<file path="src/rtl/instruction_fetch_unit_pkg.sv">
// Shared RV32 pipeline definitions used by the fetch stage, its IF/ID
// register and the decode stage.
//   XLEN          : datapath width
//   NOP_INSTR     : bubble encoding (addi x0,x0,0)
//   fetch_state_e : fetch FSM states
//   if_id_t       : IF/ID pipeline bundle
package rv32_pipeline_pkg;

  localparam int unsigned XLEN = 32;

  localparam logic [XLEN-1:0] NOP_INSTR = 32'h0000_0013;

  typedef enum logic [1:0] {
    RUN   = 2'd0,
    HELD  = 2'd1,
    DRAIN = 2'd2
  } fetch_state_e;

  typedef struct packed {
    logic [XLEN-1:0] pc;
    logic [XLEN-1:0] pc_plus4;
    logic [XLEN-1:0] instr;
    logic            valid;
  } if_id_t;

endpackage

</file>
<file path="src/rtl/instruction_fetch_unit_if.sv">
// Fetch-stage bundle: redirect/stall controls, instruction memory handshake
// and the IF/ID outputs.
//   master : the fetch unit (drives IMEM_ADDR/IMEM_READ and IF/ID outputs)
//   slave  : environment (branch unit, hazard unit, memory, decode stage)
interface instruction_fetch_unit_if;
  import rv32_pipeline_pkg::*;

  logic            BRANCH_SELECT;
  logic [XLEN-1:0] TARGET_ADDRESS;
  logic            STALL;
  logic            IMEM_BUSY;
  logic [XLEN-1:0] IMEM_INSTR;
  logic [XLEN-1:0] IMEM_ADDR;
  logic            IMEM_READ;
  logic [XLEN-1:0] PC_ID;
  logic [XLEN-1:0] PC_PLUS4_ID;
  logic [XLEN-1:0] INSTR_ID;
  logic            VALID_ID;

  modport master (
    input  BRANCH_SELECT, TARGET_ADDRESS, STALL, IMEM_BUSY, IMEM_INSTR,
    output IMEM_ADDR, IMEM_READ, PC_ID, PC_PLUS4_ID, INSTR_ID, VALID_ID
  );

  modport slave (
    output BRANCH_SELECT, TARGET_ADDRESS, STALL, IMEM_BUSY, IMEM_INSTR,
    input  IMEM_ADDR, IMEM_READ, PC_ID, PC_PLUS4_ID, INSTR_ID, VALID_ID
  );

endinterface

</file>
<file path="src/rtl/instruction_fetch_unit_if_id_register.sv">
// IF/ID pipeline register with load, hold and flush.
//   clk, rst : clock, synchronous active-high reset
//   load     : capture d
//   flush    : turn the entry into a bubble (valid=0, instr=NOP); wins over load
//   d, q     : IF/ID bundle in/out
// With neither load nor flush the register holds.
module if_id_register #(
  parameter logic [31:0] NOP_INSTR = rv32_pipeline_pkg::NOP_INSTR
) (
  input  logic                      clk,
  input  logic                      rst,
  input  logic                      load,
  input  logic                      flush,
  input  rv32_pipeline_pkg::if_id_t d,
  output rv32_pipeline_pkg::if_id_t q
);
  import rv32_pipeline_pkg::*;

  if_id_t q_q;
  if_id_t q_d;

  always_comb begin
    q_d = q_q;
    if (flush) begin
      q_d.valid = 1'b0;
      q_d.instr = NOP_INSTR;
    end else if (load) begin
      q_d = d;
    end
  end

  always_ff @(posedge clk) begin
    if (rst) begin
      q_q <= '{pc: '0, pc_plus4: '0, instr: NOP_INSTR, valid: 1'b0};
    end else begin
      q_q <= q_d;
    end
  end

  assign q = q_q;

endmodule

</file>
<file path="src/rtl/instruction_fetch_unit.sv">
// RV32IM instruction-fetch stage: PC, instruction memory requests, IF/ID load,
// branch redirect with wrong-path flush, stall hold buffer, busy-memory drain.
//   CLK, RESET : clock, synchronous active-high reset
//   ifu        : fetch bundle (controls in, memory handshake, IF/ID outputs)
module instruction_fetch_unit #(
  parameter logic [31:0] RESET_PC  = 32'h0000_0000,
  parameter logic [31:0] NOP_INSTR = rv32_pipeline_pkg::NOP_INSTR
) (
  input  logic                      CLK,
  input  logic                      RESET,
  instruction_fetch_unit_if.master  ifu
);
  import rv32_pipeline_pkg::*;

  fetch_state_e    state_q, state_d;
  logic [XLEN-1:0] pc_q, pc_d;
  logic [XLEN-1:0] redirect_pc_q, redirect_pc_d;
  if_id_t          hold_q, hold_d;   // hold_q.valid marks the buffer occupied

  logic            imem_read;
  logic            complete;
  logic [XLEN-1:0] pc_plus4;
  logic [XLEN-1:0] target;
  logic            ifid_load;
  logic            ifid_flush;
  if_id_t          ifid_in;
  if_id_t          ifid_out;

  assign imem_read = ~RESET & (state_q != HELD);
  assign complete  = imem_read & ~ifu.IMEM_BUSY;
  assign pc_plus4  = pc_q + 32'd4;
  assign target    = ifu.TARGET_ADDRESS & ~32'h3;

  always_comb begin
    state_d       = state_q;
    pc_d          = pc_q;
    redirect_pc_d = redirect_pc_q;
    hold_d        = hold_q;
    ifid_load     = 1'b0;
    ifid_flush    = 1'b0;
    ifid_in       = '{pc: pc_q, pc_plus4: pc_plus4, instr: ifu.IMEM_INSTR, valid: 1'b1};

    if (ifu.BRANCH_SELECT) begin
      ifid_flush   = 1'b1;
      hold_d.valid = 1'b0;
      case (state_q)
        RUN: begin
          if (complete) begin
            pc_d = target;
          end else begin
            // PC stays on the outstanding address until memory finishes
            redirect_pc_d = target;
            state_d       = DRAIN;
          end
        end
        HELD: begin
          pc_d    = target;
          state_d = RUN;
        end
        DRAIN:   redirect_pc_d = target;
        default: state_d = RUN;
      endcase
    end else begin
      case (state_q)
        RUN: begin
          if (complete) begin
            pc_d = pc_plus4;
            if (ifu.STALL) begin
              hold_d  = '{pc: pc_q, pc_plus4: pc_plus4, instr: ifu.IMEM_INSTR, valid: 1'b1};
              state_d = HELD;
            end else begin
              ifid_load = 1'b1;
            end
          end else begin
            ifid_flush = ~ifu.STALL;
          end
        end
        HELD: begin
          if (!ifu.STALL) begin
            ifid_in      = hold_q;
            ifid_load    = 1'b1;
            hold_d.valid = 1'b0;
            state_d      = RUN;
          end
        end
        DRAIN: begin
          ifid_flush = ~ifu.STALL;
          if (complete) begin
            pc_d    = redirect_pc_q;
            state_d = RUN;
          end
        end
        default: state_d = RUN;
      endcase
    end
  end

  always_ff @(posedge CLK) begin
    if (RESET) begin
      state_q       <= RUN;
      pc_q          <= RESET_PC;
      redirect_pc_q <= '0;
      hold_q        <= '0;
    end else begin
      state_q       <= state_d;
      pc_q          <= pc_d;
      redirect_pc_q <= redirect_pc_d;
      hold_q        <= hold_d;
    end
  end

  if_id_register #(
    .NOP_INSTR (NOP_INSTR)
  ) u_if_id (
    .clk   (CLK),
    .rst   (RESET),
    .load  (ifid_load),
    .flush (ifid_flush),
    .d     (ifid_in),
    .q     (ifid_out)
  );

  assign ifu.IMEM_ADDR   = pc_q;
  assign ifu.IMEM_READ   = imem_read;
  assign ifu.PC_ID       = ifid_out.pc;
  assign ifu.PC_PLUS4_ID = ifid_out.pc_plus4;
  assign ifu.INSTR_ID    = ifid_out.instr;
  assign ifu.VALID_ID    = ifid_out.valid;

endmodule

</file>
<file path="src/flat_wrapper.sv">
// flat-port wrapper written by rule: the top's interface ports become plain ports
module instruction_fetch_unit_flat import rv32_pipeline_pkg::*;
#(
  parameter logic [31:0] RESET_PC  = 32'h0000_0000,
  parameter logic [31:0] NOP_INSTR = rv32_pipeline_pkg::NOP_INSTR
)
  (CLK, RESET, ifu_BRANCH_SELECT, ifu_TARGET_ADDRESS, ifu_STALL, ifu_IMEM_BUSY, ifu_IMEM_INSTR, ifu_IMEM_ADDR, ifu_IMEM_READ, ifu_PC_ID, ifu_PC_PLUS4_ID, ifu_INSTR_ID, ifu_VALID_ID);
  instruction_fetch_unit_if ifu_i ();
  input  logic CLK;
  input  logic RESET;
  input wire logic [$bits(ifu_i.BRANCH_SELECT)-1:0] ifu_BRANCH_SELECT;
  input wire logic [$bits(ifu_i.TARGET_ADDRESS)-1:0] ifu_TARGET_ADDRESS;
  input wire logic [$bits(ifu_i.STALL)-1:0] ifu_STALL;
  input wire logic [$bits(ifu_i.IMEM_BUSY)-1:0] ifu_IMEM_BUSY;
  input wire logic [$bits(ifu_i.IMEM_INSTR)-1:0] ifu_IMEM_INSTR;
  output wire logic [$bits(ifu_i.IMEM_ADDR)-1:0] ifu_IMEM_ADDR;
  output wire logic [$bits(ifu_i.IMEM_READ)-1:0] ifu_IMEM_READ;
  output wire logic [$bits(ifu_i.PC_ID)-1:0] ifu_PC_ID;
  output wire logic [$bits(ifu_i.PC_PLUS4_ID)-1:0] ifu_PC_PLUS4_ID;
  output wire logic [$bits(ifu_i.INSTR_ID)-1:0] ifu_INSTR_ID;
  output wire logic [$bits(ifu_i.VALID_ID)-1:0] ifu_VALID_ID;
  assign ifu_i.BRANCH_SELECT = ifu_BRANCH_SELECT;
  assign ifu_i.TARGET_ADDRESS = ifu_TARGET_ADDRESS;
  assign ifu_i.STALL = ifu_STALL;
  assign ifu_i.IMEM_BUSY = ifu_IMEM_BUSY;
  assign ifu_i.IMEM_INSTR = ifu_IMEM_INSTR;
  assign ifu_IMEM_ADDR = ifu_i.IMEM_ADDR;
  assign ifu_IMEM_READ = ifu_i.IMEM_READ;
  assign ifu_PC_ID = ifu_i.PC_ID;
  assign ifu_PC_PLUS4_ID = ifu_i.PC_PLUS4_ID;
  assign ifu_INSTR_ID = ifu_i.INSTR_ID;
  assign ifu_VALID_ID = ifu_i.VALID_ID;
  instruction_fetch_unit #(.RESET_PC(RESET_PC), .NOP_INSTR(NOP_INSTR)) u_core (.CLK(CLK), .RESET(RESET), .ifu(ifu_i));
endmodule
</file>
<file path="config.mk">
export PLATFORM = ihp-sg13g2
export DESIGN_NAME = instruction_fetch_unit_flat
export DESIGN_NICKNAME = d
export VERILOG_FILES = /design/src/rtl/instruction_fetch_unit_pkg.sv /design/src/rtl/instruction_fetch_unit_if.sv /design/src/rtl/instruction_fetch_unit_if_id_register.sv /design/src/rtl/instruction_fetch_unit.sv /design/src/flat_wrapper.sv
export SDC_FILE = /design/constraint.sdc
export NUM_CORES = 1
export LEC_CHECK = 0
export BUFFER_PORTS_ARGS = -buffer_cell sg13g2_buf_2
export CAP_MARGIN = 15
export CORE_MARGIN = 20
export CORE_UTILIZATION = 45
export CTS_BUF_LIST = sg13g2_buf_8
export CTS_CLUSTER_SIZE = 4
export DETAILED_ROUTE_END_ITERATION = 10
export MAX_ROUTING_LAYER = Metal4
export PLACE_DENSITY = 0.69
export SYNTH_ARGS = -nofsm -noshare
export SYNTH_HDL_FRONTEND = slang
export SYNTH_SLANG_ARGS = --single-unit
</file>
<file path="constraint.sdc">
create_clock -name CLK -period 3 [get_ports CLK]
set_input_delay 0.3 -clock CLK [delete_from_list [all_inputs] [get_ports CLK]]
set_output_delay 0.3 -clock CLK [all_outputs]
set_load 0.01 [all_outputs]
</file>
==> Word level (Yosys, flattened, before mapping) <==
Index checks and enable logic that the tools add are counted.
{ "word_totals": {"wordCells": 74, "regBits": 260} }
{ "op_classes": {"mux": 29, "reduce_logical": 12, "n_eq_ne": 14, "add_sub_neg": 1, "n_bitwise": 7} }
{ "op_table": {"columns": ["cell", "n"], "rows": [
  ["$mux W97", 3],
  ["$pmux W32 S2", 3],
  ["$mux W32", 5],
  ["$add A32 B3 Y32 const B", 1],
  ["$mux W2", 6],
  ["$ne A3 B3 Y1 const B", 3],
  ["$reduce_and A3 Y1", 3],
  ["$mux W1", 7],
  ["$ne A2 B1 Y1 const B", 3],
  ["$ne A2 B2 Y1 const B", 3],
  ["$ne A3 B2 Y1 const B", 2],
  ["$pmux W1 S2", 3],
  ["$pmux W2 S3", 1],
  ["$reduce_and A6 Y1", 1],
  ["$not A1 Y1", 5],
  ["$pmux W2 S2", 1],
  ["$reduce_and A4 Y1", 1],
  ["$reduce_bool A2 Y1", 2],
  ["$reduce_or A2 Y1", 2],
  ["$ne A3 B1 Y1 const B", 1],
  ["$reduce_bool A3 Y1", 1],
  ["$and A1 B1 Y1", 2],
  ["$eq A2 B1 Y1 const B", 1],
  ["$eq A2 B2 Y1 const B", 1],
  ["2 further kinds", 2]
]} }

==> Depth between registers and ports, before layout <==
Gate-level depths: netlist of the first run.
{ "depth": {"depth_word": 8, "depth_mapped": 10} }

==> Hierarchy <==
Synthesis of the first run repeated with hierarchy kept, for this count alone.
{ "hier_totals": {"hier_cells": 1546, "area_unflattened_um2": 25550.0} }
{ "by_module_without_submodules": {"columns": ["module", "instances", "cells_each", "area_each_um2"], "rows": [
  ["instruction_fetch_unit", 1, 1125, 16973.4],
  ["if_id_register", 1, 421, 8576.7]
]} }

==> Worst setup path after synthesis of the first run <==
Ideal clock, no wire load.
{ "synth_path": {"path_kind": "input-to-reg", "from": "input port RESET", "to": "register u_core.u_if_id.q_q, in the netlist u_core.u_if_id.q[0]", "t_arrival_ps": 1265, "path_stages": 9, "path_buffers": 6, "setup_ps": 138, "setup_slack_ps": 1597, "t_required_ps": 2862, "cell_sequence": "buf_2 -> or2_1 -> buf_1 -> a21o_1 -> buf_1 -> buf_2 -> buf_2 -> buf_1 -> a221oi_1"} }
{ "synth_via": {"elab_chain_len": 7, "elab_cells_between_ends": 10, "cone_classes": "mux: 6; bitwise: 3; reduce/logical: 1"} }
{ "synth_lines": {"columns": ["item", "line_no", "text"], "rows": [
  ["from (decl)", "flat_wrapper.sv:10", "input logic RESET;"],
  ["$not A1 Y1", "instruction_fetch_unit.sv:29", "assign imem_read = ~RESET & (state_q != HELD);"],
  ["$and A1 B1 Y1", "instruction_fetch_unit.sv:29", null],
  ["$and A1 B1 Y1", "instruction_fetch_unit.sv:30", "assign complete = imem_read & ~ifu.IMEM_BUSY;"],
  ["$mux W1", "instruction_fetch_unit.sv:66", "if (complete) begin"],
  ["$pmux W1 S2", "instruction_fetch_unit.sv:64", "case (state_q)"],
  ["$mux W1", "instruction_fetch_unit.sv:43", "if (ifu.BRANCH_SELECT) begin"],
  ["$reduce_or A2 Y1 (no source line)", null, null],
  ["to (signal assigned)", "instruction_fetch_unit_if_id_register.sv:34", "q_q <= '{pc: '0, pc_plus4: '0, instr: NOP_INSTR, valid: 1'b0};"],
  ["to (signal assigned)", "instruction_fetch_unit_if_id_register.sv:36", "q_q <= q_d;"],
  ["to (decl)", "instruction_fetch_unit_if_id_register.sv:19", "if_id_t q_q;"]
]} }
Parallel ways exist; a longest one is shown, timed or not.
A chain may end at the register's enable or synchronous reset.

==> Worst setup path after layout of the first run <==
{ "layout_path": {"from": "register u_core.pc_q[4], in the netlist u_core.ifu.IMEM_ADDR[4]", "to": "register u_core.u_if_id.q_q, in the netlist u_core.u_if_id.q[64]"} }
{ "layout_via": {"elab_chain_len": 4} }
{ "layout_lines": {"columns": ["item", "line_no", "text"], "rows": [
  ["from (decl)", "instruction_fetch_unit.sv:16", "logic [XLEN-1:0] pc_q, pc_d;"],
  ["from (signal assigned)", "instruction_fetch_unit.sv:106", "pc_q <= pc_d;"],
  ["$add A32 B3 Y32 *", "instruction_fetch_unit.sv:31", "assign pc_plus4 = pc_q + 32'd4;"],
  ["$mux W97", "instruction_fetch_unit.sv:79", "if (!ifu.STALL) begin"],
  ["$mux W97", "instruction_fetch_unit.sv:64", null],
  ["$mux W97 *", "instruction_fetch_unit.sv:43", null]
]} }
Every way passes the cells marked *; elsewhere a longest branch is shown, timed or not.

==> results_dict.tcl, run 1 <==
set metrics [dict create \
    yosys.area_share.simple_pct 23.3 \
    finalSetupViolations 0 \
    clock_path_buffers 3 \
    overflow 0 \
    core_area_um2 52500 \
    cp.arrival_ns 2.24 \
    cts_setup_buffers 0 \
    cts_resized 0 \
    std_cell_rows 60 \
    hold_viol_final 0 \
    vias 11400 \
    drive_above_1_share_pct 13.6 \
    viasPerCell 5.52 \
    dp_hpwl_mm 41.3 \
    io_buffers 194 \
    cts_root_buf "buf_8" \
    cts_sinks 256 \
    grt_pass1_wl_mm 81.2 \
    yosys.area.top_type "dfrbpq_1" \
    skew_ns 0.0106 \
    violations "max-fanout violations" \
    yosys.area.top_type_share_pct 51.9 \
    critPathRequiredTime_ns 3.18 \
    antenna_cells 0 \
    run_status "finished, violations left" \
    grt_max_degree 17 \
    synth_area_leaders "dfrbpq_1, nand2_1, a21oi_1, nor2_1, mux2_1" \
    cp-start-kind "flop" \
    crit_type "flop to flop" \
    drcViolationCount 0 \
    ys.flop_type "dfrbpq_1" \
    gp_congestion 0.644 \
    critPathCaptureType "flop" \
    wl_mm 52.5 \
    routedWlPerCell_um 25.3 \
    dr.first_iter.drc_count 489 \
    clkTransAtPathRegs_ns 0.03 \
    final_area_um2 29700 \
    ff2ff_path_depth 6 \
    slew_headroom_pct 75.8 \
    cts_made_buffers 81 \
    critPathSlowestCell "nor4_2" \
    synth_area_per_cell_um2 15.9 \
    setup-tns-final_ns 0 \
    slew_violations 0 \
    period_minus_slack_ns 2.06 \
    fmax_mhz 487 \
    synth_comb_area_leader "simple AND/OR/NAND/NOR gates" \
    utilization_pct 56.6 \
    die_height_um 272 \
    place_area_um2 27800 \
    crit_path_max_incr_delay_ns 0.45 \
    holdWs_ns 0.162 \
    die_x_um 272 \
    die_area_um2 73800 \
    clk_latency_ns 0.32 \
    max_cap_violations 0 \
    crit_path_frequent_cell "nand4_1" \
    start_util_pct 46.0 \
    netlist_area_um2 24100 \
    fin_crit_sh_pct 68.5 \
    grt_setup_unrepaired "false" \
    h-tree-depth 4 \
    synth_compound_area_share_pct 11.8 \
    ys_ff_latch 256 \
    yosys_warnings 1 \
    nets 2141 \
    drtPass1Iterations 5 \
    num_io_pins 199 \
    yosysUniqueCellTypes 32 \
    track_usage_pct 12.8 \
    ys_seq_area_share_pct 51.9 \
    antenna_found_initial 0 \
    powerDensity_nw_per_um2 280 \
    grt_pass1_vias 12100 \
    synthMuxAreaShare_pct 5.34 \
    detail-route-antenna-nets 0 \
    syn_to_final_growth_pct 22.9 \
    vdd_ir_drop_max_v 0.00469 \
    hold_path.class "input pin to flop" \
    leakage_nw 1560 \
    tapCellCount 0 \
    cts_tree "done" \
    total_power_mw 8.31 \
    netlist_instances 1516 \
    worstHoldPathCells 3 \
    cts_hold_buffers 0 \
    synth_xor_area_share_pct 1.68 \
    worst_pin_slew_ns 0.607 \
    path_cells "nand4_1 > nor4_2 > buf_1 > nand4_1 > xor2_1 > o21ai_1" \
    crit_path_max_fanout 8 \
    drv_fanout 1 \
]
metal layers:
| layer | wire length [µm] | vias to the layer above | global-route usage (%) |
|---|---|---|---|
| Metal1 | - | 6176 | - |
| Metal2 | 26400 | 5084 | 21.5 |
| Metal3 | 25200 | 167 | 16.0 |
| Metal4 | 884 | 0 | 0.00587 |
| Metal5 | 0 | - | - |
worst max-delay path: cells and delay by family (launching register included):
family / cells / cell delay (ns)
AND/OR/NAND/NOR: 3 / 1.08
flip-flops: 1 / 0.30
buffers and inverters: 1 / 0.23
XOR/XNOR: 1 / 0.19
AO/OA/AOI/OAI: 1 / 0.12
path summary, 6_finish.rpt:
| kind | start | endpoint | slack [ns] |
|---|---|---|---|
| setup / recovery | u_core.ifu.IMEM_ADDR[4]$_SDFFE_PP0P_ | u_core.u_if_id.q[64]$_SDFFE_PP0P_ | 0.94 |
| hold / removal | ifu_IMEM_INSTR[29] | u_core.hold_q[30]$_SDFFE_PP0P_ | 0.16 |
| setup reg to reg | u_core.ifu.IMEM_ADDR[4]$_SDFFE_PP0P_ | u_core.u_if_id.q[64]$_SDFFE_PP0P_ | 0.94 |
| hold reg to reg | u_core.hold_q[33]$_SDFFE_PP0P_ | u_core.hold_q[33]$_SDFFE_PP0P_ | 0.27 |
metrics by stage:
stage / setup WS, ns / cells
2_1_floorplan: 1.60 / 1772
3_3_place_gp: 0.909 / 1989
3_5_place_dp: 0.876 / 1989
4_1_cts: 0.988 / 2070
5_1_grt: 0.829 / 2070
6_report: 0.945 / 2070
cell usage after synthesis, types with 13 or more instances:
master	instances
buf_1	137
nand4_1	15
dfrbpq_1	256
nor2_1	184
xnor2_1	14
nand3_1	44
a22oi_1	43
nand2_1	236
nor3_1	90
nand2b_1	21
inv_1	19
a21oi_1	154
xor2_1	14
nor2b_1	35
and2_1	13
or2_1	13
mux2_1	71
o21ai_1	79
layout make-up:
cell class | instances | area (µm²)
clock buffers | 81 | 1910
fillers | 2918 | 22800
inverters | 19 | 103
multi-input cells | 1081 | 10200
flip-flops and latches | 256 | 12500
tie cells | 258 | 1870
repair buffers | 375 | 3080
power by group:
part           total [mW]  internal (mW)  switching, mW
Combinational       0.482          0.178          0.303
Sequential           4.79           4.74         0.0494
Clock                3.04           1.97           1.06
Total                8.31           6.89           1.42
placed cells by master, fill, tap and decap left out, types with 71 or more instances in the layout:
master and n:
mux2_1 71, nand2_1 236, dfrbpq_1 256, nor2_1 184, o21ai_1 79, tiehi 256, buf_8 81, nor3_1 90
buf_1 176, buf_2 199, a21oi_1 154
sequential cells by signal, indices dropped and copies added (netlist names):
signal,cells
u_core.hold_q,97
u_core.redirect_pc_q,30
u_core.ifu.IMEM_ADDR,30
u_core.u_if_id.q,97
u_core.state_q,2
cells by family after synthesis:
| family | count (synthesis) |
|---|---|
| XOR/XNOR | 28 |
| multiplexers | 71 |
| flip-flops | 256 |
| AND/OR/NAND/NOR | 686 |
| buffers and inverters | 177 |
| AO/OA/AOI/OAI | 296 |
| other | 2 |
Note: power is estimated with default switching activity, not from simulation.
==> run 2, diff against run 1 <==
PLACE_DENSITY = 0.72   (was 0.69)
clock period = 1.7 ns   (was 3 ns; I/O delays follow)
==> run 2 against run 1 <==
Net effect:
- the flow still finishes with violations (max-fanout violations)
- clock power increased by 77%
- clock skew increased by 0.0037 ns
- non-clock buffer count increased by 61
- critical path type unchanged
- critical endpoint is now u_core.ifu.IMEM_ADDR[16]$_SDFFE_PP0P_
==> results_dict.tcl, run 2 (synthesis results as in run 1) <==
set metrics [dict create \
    run_status "finished, violations left" \
    violations "max-fanout violations" \
    clock_path_buffers 3 \
    hold_viol_final 0 \
    worst-path-buf-inv 2 \
    setup-tns-final_ns 0 \
    path_cells "nand4_1 > buf_1 > nor4_1 > buf_2 > nand4_1 > a21o_1 > a21oi_1" \
    routedWlPerCell_um 25.3 \
    fillCellCount 2893 \
    routed-wl-metal3_mm 25.1 \
    p_comb_share_pct 6.2 \
    leakage_nw 1530 \
    cts_sinks 256 \
    h-tree-depth 4 \
    dp_hpwl_mm 42.8 \
    cp-start-kind "flop" \
    tapCellCount 0 \
    wl_metal2_mm 27.4 \
    period_minus_slack_ns 1.54 \
    critPathCaptureType "flop" \
    cp.arrival_ns 1.73 \
    fin_crit_sh_pct 90.6 \
    powerDensity_nw_per_um2 487 \
    cts_made_buffers 81 \
    p_seq_share_pct 57.2 \
    grt_pass1_vias 12500 \
    vdd_ir_drop_max_v 0.0108 \
    cts_tree "done" \
    internal_power_mw 12.2 \
    gp_congestion 0.652 \
    skew_ns 0.0143 \
    drive_above_1_share_pct 14.6 \
    clkTransAtPathRegs_ns 0.03 \
    critPathSlowestCell "nor4_1" \
    syn_to_final_growth_pct 25.4 \
    die_height_um 272 \
    die_x_um 272 \
    clkPwrFrac_pct 36.6 \
    fmax_mhz 649 \
    worst_pin_slew_ns 0.320 \
    hold_path.class "input pin to flop" \
    antenna_cells 0 \
    crit_path_frequent_cell "nand4_1" \
    start_util_pct 46.0 \
    utilization_pct 57.7 \
    dr.first_iter.drc_count 561 \
    die_area_um2 73800 \
    nets 2202 \
    num_io_pins 199 \
    crit_type "flop to flop" \
    crit_path_max_incr_delay_ns 0.27 \
    wl_metal4_mm 1.39 \
    slew_violations 0 \
    final-seq-area_um2 12500 \
    antenna_found_initial 0 \
    std_cell_rows 60 \
    grt_pass1_wl_mm 83.0 \
    overflow 0 \
    finalSetupViolations 0 \
    drtPass1Iterations 4 \
    cts_resized 0 \
    drcViolationCount 0 \
    max_cap_violations 0 \
    critPathRequiredTime_ns 1.89 \
    core_area_um2 52500 \
    final_area_um2 30300 \
    grt_setup_unrepaired "false" \
    track_usage_pct 13.1 \
    viasPerCell 5.59 \
    clk_latency_ns 0.32 \
    cp_top_family "simple AND/OR/NAND/NOR gates" \
    wl_mm 53.9 \
    cts_root_buf "buf_8" \
    place_area_um2 28300 \
    grt_max_degree 17 \
    drv_fanout 1 \
    switching_share_pct 17.3 \
    io_buffers 194 \
    multi_input_area_um2 10200 \
    vias 11900 \
    power.switching_mw 2.55 \
    detail-route-antenna-nets 0 \
    crit_path_max_fanout 8 \
    layout_common_cells "dfrbpq_1, tiehi, nand2_1" \
    slew_headroom_pct 87.2 \
]
## run 2: power groups by stage
stage	registers, mW	clock network, mW	logic (mW)
floorplan	8.48	0	0.563
global placement	8.49	0	0.887
detailed placement	8.49	0	0.903
CTS	8.43	5.42	0.910
global route	8.44	5.68	1.03
finish	8.43	5.39	0.920
## run 2: what timing repair did
| action | in CTS | in global routing |
|---|---|---|
| hold buffers | 1 | 2 |
| endpoints found under the setup margin | 0 | 2 |
| endpoints found under the hold margin | 1 | 2 |
| setup buffers | 0 | 2 |
## run 2: metal layers
| metal | global-route usage (%) | vias up | part of all wire [%] |
|---|---|---|---|
| Metal5 | - | - | 0 |
| Metal2 | 22.4 | 5364 | 51 |
| Metal3 | 16.0 | 228 | 47 |
| Metal1 | - | 6315 | - |
| Metal4 | 0.123 | 0 | 2.6 |
## run 2: metrics by stage
step	std cells	total power [mW]	hold WS, ns	worst slack, ns
5_1_grt	2131	15.1	0.000641	0.0478
4_1_cts	2127	14.8	0.00311	0.0897
2_1_floorplan	1772	9.05	0.255	0.312
6_report	2131	14.7	0.0291	0.159
3_5_place_dp	2045	9.39	0.267	0.116
3_3_place_gp	2045	9.37	0.263	0.171
## run 2: worst min-delay path, cell delays in order
cell and delay (ns):
buf_2 0.06, nand2_1 0.03, a21oi_1 0.05
## run 2: path summary, 6_finish.rpt
kind	startpoint	endpoint	slack, ns	cells past startpoint
min reg2reg	u_core.hold_q[66]$_SDFFE_PP0P_	u_core.hold_q[66]$_SDFFE_PP0P_	0.27	1
min	ifu_TARGET_ADDRESS[24]	u_core.redirect_pc_q[24]$_SDFFE_PP0P_	0.03	3
max	u_core.ifu.IMEM_ADDR[5]$_SDFFE_PP0P_	u_core.ifu.IMEM_ADDR[16]$_SDFFE_PP0P_	0.16	7
max reg2reg	u_core.ifu.IMEM_ADDR[5]$_SDFFE_PP0P_	u_core.ifu.IMEM_ADDR[16]$_SDFFE_PP0P_	0.16	7
## run 2: cell type report
class                      instances  area share [%]
sequential                       256            41.4
multi-input combinational       1081            33.6
clock buffer                      81            6.31
tie                              258            6.19
timing repair buffer             436            12.1
inverter                          19           0.342
==> run 3, diff against run 2 <==
PLACE_DENSITY = 0.69   (was 0.72)
REMOVE_ABC_BUFFERS = 1   (was default)
clock period = 1.9 ns   (was 1.7 ns; I/O delays follow)
==> run 3 against run 2 <==
Net effect:
- worst hold slack improved by 0.019 ns
- maximum frequency fell by 11%
- clock-buffer cell count did not move
- final cell count fell by 1.8%
- largest power group unchanged
- die area did not move
- highest routed layer unchanged
- clock skew fell by 0.0053 ns
- combinational power fell by 13%
- the flow still finishes with violations (max-fanout violations)
- critical path depth rose by 1
- critical endpoint is now u_core.u_if_id.q[71]$_SDFFE_PP0P_
- worst setup slack improved by 0.0090 ns
- register-to-register slack barely moved
- design area fell by 0.71%
- non-clock buffer count fell by 39
==> results_dict.tcl, run 3 (synthesis results as in run 1) <==
set metrics [dict create \
    leakage_nw 1550 \
    utilization_pct 57.3 \
    grt_pass1_wl_mm 83.5 \
    nets 2163 \
    worstHoldPathCells 3 \
    hold_path.class "input pin to flop" \
    worst_hold_path.endpoint "u_core.hold_q[18]$_SDFFE_PP0P_" \
    antenna_found_initial 0 \
    drcViolationCount 0 \
    min_from "ifu_IMEM_INSTR[17]" \
    vdd_ir_drop_max_v 0.0126 \
    gp_congestion 0.642 \
    detail-route-antenna-nets 0 \
    grt_setup_unrepaired "false" \
    cts_root_buf "buf_8" \
    grt_max_degree 17 \
    crit_path_max_fanout 8 \
    cp.arrival_ns 1.93 \
    fmax_mhz 577 \
    powerDensity_nw_per_um2 439 \
    syn_to_final_growth_pct 24.5 \
    worst_pin_slew_ns 0.451 \
    regToRegEndpoint "u_core.u_if_id.q[71]$_SDFFE_PP0P_" \
    clk_latency_ns 0.32 \
    cp-start-kind "flop" \
    cts_hold_buffers 0 \
    crit_type "flop to flop" \
    r2r_start "u_core.state_q[0]$_SDFFE_PP0P_" \
    tapCellCount 0 \
    crit_path_frequent_cell "buf_1" \
    run_status "finished, violations left" \
    routedWlPerCell_um 26.1 \
    std_cell_rows 60 \
    critPathRequiredTime_ns 2.10 \
    path_cells "buf_1 > nand2b_1 > nor3_1 > buf_1 > buf_1 > mux2_1 > nor2_1 > nor3_1" \
    layout_common_cells "dfrbpq_1, tiehi, nand2_1" \
    slew_headroom_pct 82.0 \
    dp_hpwl_mm 42.8 \
    routed-wl-metal3_mm 25.1 \
    num_io_pins 199 \
    worst-path-buf-inv 3 \
    wl_metal2_mm 28.1 \
    fin_crit_sh_pct 91.1 \
    h-tree-depth 4 \
    drv_fanout 1 \
    hold_viol_final 0 \
    max_cap_violations 0 \
    final_cells 2092 \
    period_minus_slack_ns 1.73 \
    antenna_cells 0 \
    cts_made_buffers 81 \
    cts_resized 0 \
    violations "max-fanout violations" \
    setup-tns-final_ns 0 \
    overflow 0 \
    reg2reg_setup_slack_ns 0.17 \
    wl_metal4_mm 1.49 \
    wl_mm 54.7 \
    ff2ff_path_depth 8 \
    cts_tree "done" \
    die_x_um 272 \
    drtPass1Iterations 4 \
    core_area_um2 52500 \
    die_height_um 272 \
    track_usage_pct 13.3 \
    critPathCaptureType "flop" \
    viasPerCell 5.62 \
    clkTransAtPathRegs_ns 0.03 \
    cts_sinks 256 \
    drive_above_1_share_pct 14.9 \
    critPathSlowestCell "nor3_1" \
    cts_setup_buffers 0 \
    cp_top_family "buffers and inverters" \
    grt_pass1_vias 12100 \
    io_buffers 194 \
    finalSetupViolations 0 \
    vias 11700 \
    slew_violations 0 \
    place_inst 2011 \
    skew_ns 0.00902 \
    crit_path_max_incr_delay_ns 0.27 \
    dr.first_iter.drc_count 576 \
    clock_path_buffers 3 \
    die_area_um2 73800 \
    start_util_pct 46.0 \
]
## run 3: changes by cell type in the layout (fill, tap and decap cells not counted), sizes merged
| cell | change |
|---|---|
| buf | -36 |
| dlygate4sd3 | -3 |
## run 3: layer usage
metal   vias up  share of wire [%]  global-route usage [%]
Metal5        -                  0                       -
Metal4        0                2.7                  0.0997
Metal3      235                 46                    15.9
Metal2     5276                 51                    23.3
Metal1     6236                  -                       -
## run 3: worst max path at each step
stage | startpoint | endpoint | slack (ns) | cells past startpoint
floorplan | u_core.state_q[1]$_SDFFE_PP0P_ | u_core.u_if_id.q[68]$_SDFFE_PP0P_ | -1.33 | 5
global placement | u_core.ifu.IMEM_ADDR[11]$_SDFFE_PP0P_ | u_core.ifu.IMEM_ADDR[26]$_SDFFE_PP0P_ | 0.23 | 6
detailed placement | u_core.ifu.IMEM_ADDR[11]$_SDFFE_PP0P_ | u_core.u_if_id.q[62]$_SDFFE_PP0P_ | 0.19 | 6
CTS | u_core.ifu.IMEM_ADDR[11]$_SDFFE_PP0P_ | u_core.ifu.IMEM_ADDR[26]$_SDFFE_PP0P_ | 0.16 | 6
global route | u_core.ifu.IMEM_ADDR[11]$_SDFFE_PP0P_ | u_core.u_if_id.q[62]$_SDFFE_PP0P_ | 0.02 | 6
finish | u_core.state_q[0]$_SDFFE_PP0P_ | u_core.u_if_id.q[71]$_SDFFE_PP0P_ | 0.17 | 8
## run 3: area by class of cell
cell class | count | area [µm²]
Fill cell | 2873 | 22400
Sequential cell | 256 | 12500
Multi-Input combinational cell | 1081 | 10200
Timing Repair Buffer | 397 | 3460
Clock buffer | 81 | 1910
Tie cell | 258 | 1870
Inverter | 19 | 103
## run 3: worst reg2reg max path, stage delays in order (launching register included)
cell	delay (ns)
dfrbpq_1	0.22
buf_1	0.14
nand2b_1	0.09
nor3_1	0.27
buf_1	0.27
buf_1	0.26
mux2_1	0.22
nor2_1	0.09
nor3_1	0.06
## run 3: per-stage QoR
| stage | power [mW] | hold WS, ns | cell area, µm² | setup WS (ns) |
|---|---|---|---|---|
| detailed placement | 8.39 | 0.269 | 28100 | 0.190 |
| global placement | 8.38 | 0.264 | 28100 | 0.233 |
| global route | 13.6 | 0.0112 | 30100 | 0.0161 |
| floorplan | 8.02 | 0.243 | 24700 | -1.33 |
| CTS | 13.2 | 0.0167 | 30100 | 0.155 |
| finish | 13.2 | 0.0483 | 30100 | 0.168 |
## run 3: where the power goes
part | switching, mW | internal (mW)
Combinational | 0.500 | 0.299
Clock | 1.72 | 3.11
Sequential | 0.0668 | 7.48
Total | 2.29 | 10.9
